==> config.mk <==
export PLATFORM = asap7
export DESIGN_NAME = instr_encoder_loader_flat
export DESIGN_NICKNAME = d
export VERILOG_FILES = /design/src/rtl/instr_encoder_loader_if.sv /design/src/rtl/instr_encoder_loader.sv /design/src/flat_wrapper.sv
export SDC_FILE = /design/constraint.sdc
export NUM_CORES = 1
export LEC_CHECK = 0
export BUFFER_PORTS_ARGS = -buffer_cell BUFx2_ASAP7_75t_R
export CORE_ASPECT_RATIO = 0.75
export CORE_UTILIZATION = 35
export CORNER = TC
export CTS_BUF_LIST = BUFx4_ASAP7_75t_R
export DETAILED_ROUTE_END_ITERATION = 16
export PLACE_DENSITY_LB_ADDON = 0.15
export SKIP_CTS_REPAIR_TIMING = 1
export SLEW_MARGIN = 5
export SYNTH_ARGS = -nofsm -noshare
export SYNTH_HDL_FRONTEND = slang
export SYNTH_SLANG_ARGS = --single-unit
export TNS_END_PERCENT = 5
==> constraint.sdc <==
# times in ps, capacitances in fF
create_clock -name i_clk -period 520 [get_ports i_clk]
set_clock_uncertainty 10 [all_clocks]
set_input_delay 78 -clock i_clk [delete_from_list [all_inputs] [get_ports i_clk]]
set_output_delay 78 -clock i_clk [all_outputs]
set_load 5 [all_outputs]
==> src/rtl/instr_encoder_loader_if.sv <==
// Request/instruction-memory bundle for the instruction encoder-loader.
// Master drives requests and start; slave returns ready, memory writes and status.
interface instr_encoder_loader_if #(
  parameter int ADDR_W = 6
);
  logic              start;
  logic              in_valid;
  logic              in_ready;
  logic [3:0]        in_op;
  logic [3:0]        in_cond;
  logic              in_imm;
  logic              in_s;
  logic [3:0]        in_rn;
  logic [3:0]        in_rd;
  logic [23:0]       in_operand;
  logic              in_last;
  logic              imem_we;
  logic [ADDR_W-1:0] imem_addr;
  logic [31:0]       imem_wdata;
  logic [ADDR_W:0]   word_count;
  logic              full;
  logic              done;
  logic              err_illegal;

  modport master (
    output start, in_valid, in_op, in_cond, in_imm, in_s, in_rn, in_rd, in_operand, in_last,
    input  in_ready, imem_we, imem_addr, imem_wdata, word_count, full, done, err_illegal
  );

  modport slave (
    input  start, in_valid, in_op, in_cond, in_imm, in_s, in_rn, in_rd, in_operand, in_last,
    output in_ready, imem_we, imem_addr, imem_wdata, word_count, full, done, err_illegal
  );
endinterface

==> src/rtl/instr_encoder_loader.sv <==
// Encodes symbolic ops into ARM words and writes them to consecutive imem addresses.
// Write strobe 1 cycle after accept; 1 word per 2 cycles; ready drops while writing, done or full.
module instr_encoder_loader #(
  parameter int ADDR_W = 6,
  parameter int DEPTH  = 64
) (
  input  logic                   i_clk,
  input  logic                   i_rst_n,
  instr_encoder_loader_if.slave  io_bus
);
  typedef enum logic [1:0] {S_IDLE, S_WRITE, S_DONE} state_t;

  localparam logic [ADDR_W:0] DEPTH_C = (ADDR_W+1)'(DEPTH);
  localparam logic [ADDR_W:0] ONE_C   = (ADDR_W+1)'(1);

  state_t          r_state, w_state_nxt;
  logic [ADDR_W:0] r_count, w_count_nxt, w_count_inc;
  logic [31:0]     r_wdata, w_enc;
  logic            r_last, r_err;
  logic            w_full, w_accept, w_illegal;
  logic            w_dp, w_test, w_move, w_s;
  logic [3:0]      w_opc, w_rn, w_rd;

  assign w_full      = (r_count == DEPTH_C);
  assign w_accept    = io_bus.in_valid && io_bus.in_ready;
  assign w_illegal   = (io_bus.in_op == 4'd15);
  assign w_count_inc = r_count + ONE_C;

  // CMP/TST always set flags and have no destination; MOV/MVN have no first operand.
  assign w_test = (io_bus.in_op == 4'd10) || (io_bus.in_op == 4'd11);
  assign w_move = (io_bus.in_op == 4'd1)  || (io_bus.in_op == 4'd2);
  assign w_s    = io_bus.in_s | w_test;
  assign w_rn   = w_move ? 4'd0 : io_bus.in_rn;
  assign w_rd   = w_test ? 4'd0 : io_bus.in_rd;

  always_comb begin
    w_enc = '0;
    w_opc = '0;
    w_dp  = 1'b0;
    case (io_bus.in_op)
      4'd1:  begin w_dp = 1'b1; w_opc = 4'b1101; end
      4'd2:  begin w_dp = 1'b1; w_opc = 4'b1111; end
      4'd3:  begin w_dp = 1'b1; w_opc = 4'b0100; end
      4'd4:  begin w_dp = 1'b1; w_opc = 4'b0101; end
      4'd5:  begin w_dp = 1'b1; w_opc = 4'b0010; end
      4'd6:  begin w_dp = 1'b1; w_opc = 4'b0110; end
      4'd7:  begin w_dp = 1'b1; w_opc = 4'b0000; end
      4'd8:  begin w_dp = 1'b1; w_opc = 4'b1100; end
      4'd9:  begin w_dp = 1'b1; w_opc = 4'b0001; end
      4'd10: begin w_dp = 1'b1; w_opc = 4'b1010; end
      4'd11: begin w_dp = 1'b1; w_opc = 4'b1000; end
      4'd12, 4'd13:
        w_enc = {io_bus.in_cond, 2'b01, 1'b0, 4'b0100, (io_bus.in_op == 4'd12),
                 io_bus.in_rn, io_bus.in_rd, io_bus.in_operand[11:0]};
      4'd14:
        w_enc = {io_bus.in_cond, 3'b101, 1'b0, io_bus.in_operand};
      default: ;
    endcase
    if (w_dp) begin
      w_enc = {io_bus.in_cond, 2'b00, io_bus.in_imm, w_opc, w_s, w_rn, w_rd,
               io_bus.in_operand[11:0]};
    end
  end

  always_comb begin
    w_state_nxt = r_state;
    w_count_nxt = r_count;
    case (r_state)
      S_IDLE: begin
        if (io_bus.start) w_count_nxt = '0;
        if (w_accept && !w_illegal) w_state_nxt = S_WRITE;
      end
      S_WRITE: begin
        w_count_nxt = w_count_inc;
        w_state_nxt = (r_last || (w_count_inc == DEPTH_C)) ? S_DONE : S_IDLE;
      end
      S_DONE: begin
        if (io_bus.start) begin
          w_count_nxt = '0;
          w_state_nxt = S_IDLE;
        end
      end
      default: w_state_nxt = S_IDLE;
    endcase
  end

  always_ff @(posedge i_clk) begin
    if (!i_rst_n) begin
      r_state <= S_IDLE;
      r_count <= '0;
      r_wdata <= '0;
      r_last  <= 1'b0;
      r_err   <= 1'b0;
    end else begin
      r_state <= w_state_nxt;
      r_count <= w_count_nxt;
      if (w_accept && !w_illegal) begin
        r_wdata <= w_enc;
        r_last  <= io_bus.in_last;
      end
      if (w_accept && w_illegal) r_err <= 1'b1;
    end
  end

  assign io_bus.in_ready    = (r_state == S_IDLE) && !w_full;
  assign io_bus.imem_we     = (r_state == S_WRITE);
  assign io_bus.imem_addr   = r_count[ADDR_W-1:0];
  assign io_bus.imem_wdata  = r_wdata;
  assign io_bus.word_count  = r_count;
  assign io_bus.full        = w_full;
  assign io_bus.done        = (r_state == S_DONE);
  assign io_bus.err_illegal = r_err;
endmodule
==> src/flat_wrapper.sv <==
// flat-port wrapper written by rule: the top's interface ports become plain ports
module instr_encoder_loader_flat 
#(
  parameter int ADDR_W = 6,
  parameter int DEPTH  = 64
)
  (i_clk, i_rst_n, io_bus_start, io_bus_in_valid, io_bus_in_op, io_bus_in_cond, io_bus_in_imm, io_bus_in_s, io_bus_in_rn, io_bus_in_rd, io_bus_in_operand, io_bus_in_last, io_bus_in_ready, io_bus_imem_we, io_bus_imem_addr, io_bus_imem_wdata, io_bus_word_count, io_bus_full, io_bus_done, io_bus_err_illegal);
  instr_encoder_loader_if #(.ADDR_W(ADDR_W)) io_bus_i ();
  input  logic i_clk;
  input  logic i_rst_n;
  input wire logic [$bits(io_bus_i.start)-1:0] io_bus_start;
  input wire logic [$bits(io_bus_i.in_valid)-1:0] io_bus_in_valid;
  input wire logic [$bits(io_bus_i.in_op)-1:0] io_bus_in_op;
  input wire logic [$bits(io_bus_i.in_cond)-1:0] io_bus_in_cond;
  input wire logic [$bits(io_bus_i.in_imm)-1:0] io_bus_in_imm;
  input wire logic [$bits(io_bus_i.in_s)-1:0] io_bus_in_s;
  input wire logic [$bits(io_bus_i.in_rn)-1:0] io_bus_in_rn;
  input wire logic [$bits(io_bus_i.in_rd)-1:0] io_bus_in_rd;
  input wire logic [$bits(io_bus_i.in_operand)-1:0] io_bus_in_operand;
  input wire logic [$bits(io_bus_i.in_last)-1:0] io_bus_in_last;
  output wire logic [$bits(io_bus_i.in_ready)-1:0] io_bus_in_ready;
  output wire logic [$bits(io_bus_i.imem_we)-1:0] io_bus_imem_we;
  output wire logic [$bits(io_bus_i.imem_addr)-1:0] io_bus_imem_addr;
  output wire logic [$bits(io_bus_i.imem_wdata)-1:0] io_bus_imem_wdata;
  output wire logic [$bits(io_bus_i.word_count)-1:0] io_bus_word_count;
  output wire logic [$bits(io_bus_i.full)-1:0] io_bus_full;
  output wire logic [$bits(io_bus_i.done)-1:0] io_bus_done;
  output wire logic [$bits(io_bus_i.err_illegal)-1:0] io_bus_err_illegal;
  assign io_bus_i.start = io_bus_start;
  assign io_bus_i.in_valid = io_bus_in_valid;
  assign io_bus_i.in_op = io_bus_in_op;
  assign io_bus_i.in_cond = io_bus_in_cond;
  assign io_bus_i.in_imm = io_bus_in_imm;
  assign io_bus_i.in_s = io_bus_in_s;
  assign io_bus_i.in_rn = io_bus_in_rn;
  assign io_bus_i.in_rd = io_bus_in_rd;
  assign io_bus_i.in_operand = io_bus_in_operand;
  assign io_bus_i.in_last = io_bus_in_last;
  assign io_bus_in_ready = io_bus_i.in_ready;
  assign io_bus_imem_we = io_bus_i.imem_we;
  assign io_bus_imem_addr = io_bus_i.imem_addr;
  assign io_bus_imem_wdata = io_bus_i.imem_wdata;
  assign io_bus_word_count = io_bus_i.word_count;
  assign io_bus_full = io_bus_i.full;
  assign io_bus_done = io_bus_i.done;
  assign io_bus_err_illegal = io_bus_i.err_illegal;
  instr_encoder_loader #(.ADDR_W(ADDR_W), .DEPTH(DEPTH)) u_core (.i_clk(i_clk), .i_rst_n(i_rst_n), .io_bus(io_bus_i));
endmodule
==> impl_metrics.json <==
{
  "hpwl_um": 599,
  "cts.sinks": 43,
  "initial_core_util": 0.362,
  "synth_cell_types": 31,
  "via_per_inst": 6.54,
  "cts_root_buf": "BUFx4",
  "cp.depth": 4,
  "io_pins": 97,
  "path_class": "flip-flop to output pin",
  "crit_family": "simple AND/OR/NAND/NOR gates",
  "synthArstFlopShare": 0,
  "worst_setup_path_end_kind": "output pin",
  "finalWirelength_um": 802,
  "tns_ps": 0,
  "layout_min_cycle_time_ps": 375,
  "power.density_nw_per_um2": 5260,
  "rrSetupSlack_ps": 193,
  "hold_path_depth": 2,
  "grt_first_pass_wirelength_um": 1270,
  "p_switching_uw": 68.9,
  "synth-seq-cells": 43,
  "seq_area_frac_synth": 0.362,
  "coreArea_um2": 95.8,
  "setup_viol": 0,
  "grt_pass1_vias": 2685,
  "diodes": 0,
  "gp_routability_congestion": 0.520,
  "fin_ws_ps": 145,
  "drive_gt1_frac": 0.523,
  "arrival_ps": 287,
  "synthCells": 294,
  "max_clock_freq_ghz": 2.66,
  "route.m4.wl_um": 77,
  "clockBufferDepth": 2,
  "die-area_um2": 143,
  "layout.nets": 418,
  "cts_made_buffers": 5,
  "pre_cts_ws_ps": 180,
  "clkTransAtPathRegs_ps": 25,
  "ys.flop_type": "DFFHQNx1",
  "fp.dieH_um": 10.6,
  "syn_avg_cell_area_um2": 0.118,
  "max_stage_delay_ps": 76,
  "startpoint_type": "flip-flop",
  "wl_m2_um": 357,
  "numPlacedInstances": 426,
  "path_buf_inv": 1,
  "intPower_uw": 152,
  "drv_slew": 0,
  "path_cells": "NAND3x1 > OR5x2 > AND3x1 > BUFx2",
  "worstSkewPairLatency_ps": 57,
  "rows": 31,
  "worst_pin_slew_ps": 144,
  "drc": 0,
  "m3_length_um": 322,
  "yosysWarningCount": 1,
  "syn_area_um2": 34.7,
  "syn-num-nets": 341,
  "vias": 2833,
  "reg2reg_depth": 5,
  "power_frac_comb": 0.284,
  "finalHoldViolations": 0,
  "cp_max_fo": 6,
  "initialDrtViolationCount": 93,
  "relSlewSlack": 0.548,
  "seqPwrFrac": 0.488,
  "fin_hold_ws_ps": 40.2,
  "placed_cell_area_um2": 41.5,
  "grt_remaining_overflow": 0,
  "htreeDepth": 2,
  "required_ps": 432,
  "io_buffers": 96,
  "cts_tree": "done",
  "ir_drop_mv": 1.17,
  "clockPowerShare": 0.228,
  "grt_usage": 0.0691,
  "firstDrtPassIters": 3,
  "slowest_stage": "DFFHQNx1",
  "chipWidth_um": 13.5,
  "status": "finished clean",
  "rsz0062_at_grt": "false",
  "grt_max_degree": 42,
  "hold_path_class": "input port to flip-flop",
  "stdcell_count": 433,
  "p_leak_uw": 0.0384,
  "drv_cap": 0,
  "period_share": 0.722,
  "syn2layout_area_growth_pct": 21.4,
  "power_switching_share": 0.311,
  "ant_nets": 0,
  "wl_per_cell_um": 1.85,
  "fin_area_um2": 42.1
}
==> per-stage QoR <==
stage	utilization	power, uW
after floorplan	-	161
after global placement	0.433	175
after detailed placement	0.433	176
after CTS	0.439	223
after global routing	0.439	228
final	0.439	221
==> synthesized netlist by cell type (3+ instances only) <==
| library cell | n | area share |
|---|---|---|
| AO32x1 | 9 | 0.030 |
| AO22x1 | 5 | 0.019 |
| OR3x1 | 11 | 0.028 |
| AND3x1 | 23 | 0.058 |
| BUFx3 | 4 | 0.010 |
| AO21x1 | 11 | 0.028 |
| AND2x2 | 30 | 0.076 |
| OA211x2 | 11 | 0.037 |
| AO221x1 | 5 | 0.021 |
| AND4x1 | 5 | 0.015 |
| DFFHQNx1 | 43 | 0.36 |
| NOR2x1 | 3 | 0.0076 |
| NAND2x1 | 5 | 0.013 |
| OA21x2 | 38 | 0.11 |
| INVx1 | 46 | 0.058 |
| BUFx2 | 21 | 0.044 |
| AOI21x1 | 4 | 0.013 |
| OAI21x1 | 3 | 0.010 |
==> path summary, 6_finish.rpt <==
check	from	end
worst max register to register	u_core.io_bus.word_count[0]	u_core.io_bus.imem_wdata[25]
worst min register to register	u_core.io_bus.err_illegal	u_core.io_bus.err_illegal
worst max-delay path	u_core.io_bus.word_count[0]	io_bus_in_ready
worst min-delay path	io_bus_in_last	u_core.r_last
==> sequential cells by signal, summed over array words and instances, names as in the netlist <==
| signal | cells |
|---|---|
| u_core.r_last | 1 |
| u_core.io_bus.err_illegal | 1 |
| u_core.io_bus.imem_wdata | 32 |
| u_core.r_state | 2 |
| u_core.io_bus.word_count | 7 |
==> logic make-up (layout without fill, tap and decap cells) <==
| logic type | Yosys count | count (layout) | synth area share |
|---|---|---|---|
| buf+inv | 76 | 153 | 0.124 |
| simple gates | 86 | 86 | 0.230 |
| compound gates | 87 | 87 | 0.275 |
| fa+ha+maj | 1 | 1 | 0.00378 |
| xor+xnor | 1 | 1 | 0.00463 |
| flops | 43 | 43 | 0.362 |
==> cells in the final DEF (no fill, tap or decap), drive strengths merged, types with 9 or more instances in the layout <==
master	instances
OR3	11
OA21	38
AND3	24
OA211	11
AND2	30
BUF	101
AO21	11
DFFHQN	43
AO32	9
INV	52
==> metal layers <==
metal / share of wire / GRT usage / up-vias
M1: - / - / 1149
M2: 0.45 / 0.166 / 1447
M3: 0.40 / 0.114 / 179
M4: 0.096 / 0.0345 / 58
M5: 0.055 / 0.0268 / 0
M6: 0 / 0 / 0
M7: 0 / 0 / -
==> power by group through the flow <==
stage / logic, uW / registers (uW) / clock network, uW
after global routing: 66.0 / 108 / 54.0
after floorplan: 49.5 / 112 / 0
after detailed placement: 63.5 / 112 / 0
final: 63.0 / 108 / 50.4
after CTS: 63.6 / 108 / 51.4
after global placement: 63.3 / 112 / 0
==> area by class of cell <==
class / count / area [um2]
clock buffer: 5 / 0.510
clock inverter: 2 / 0.117
fill: 543 / 53.7
inverter: 50 / 2.27
multi-input combinational: 175 / 17.8
sequential: 43 / 12.5
tap: 62 / 1.81
timing repair buffer: 96 / 7.00
Power figures use the tool's default switching activity.
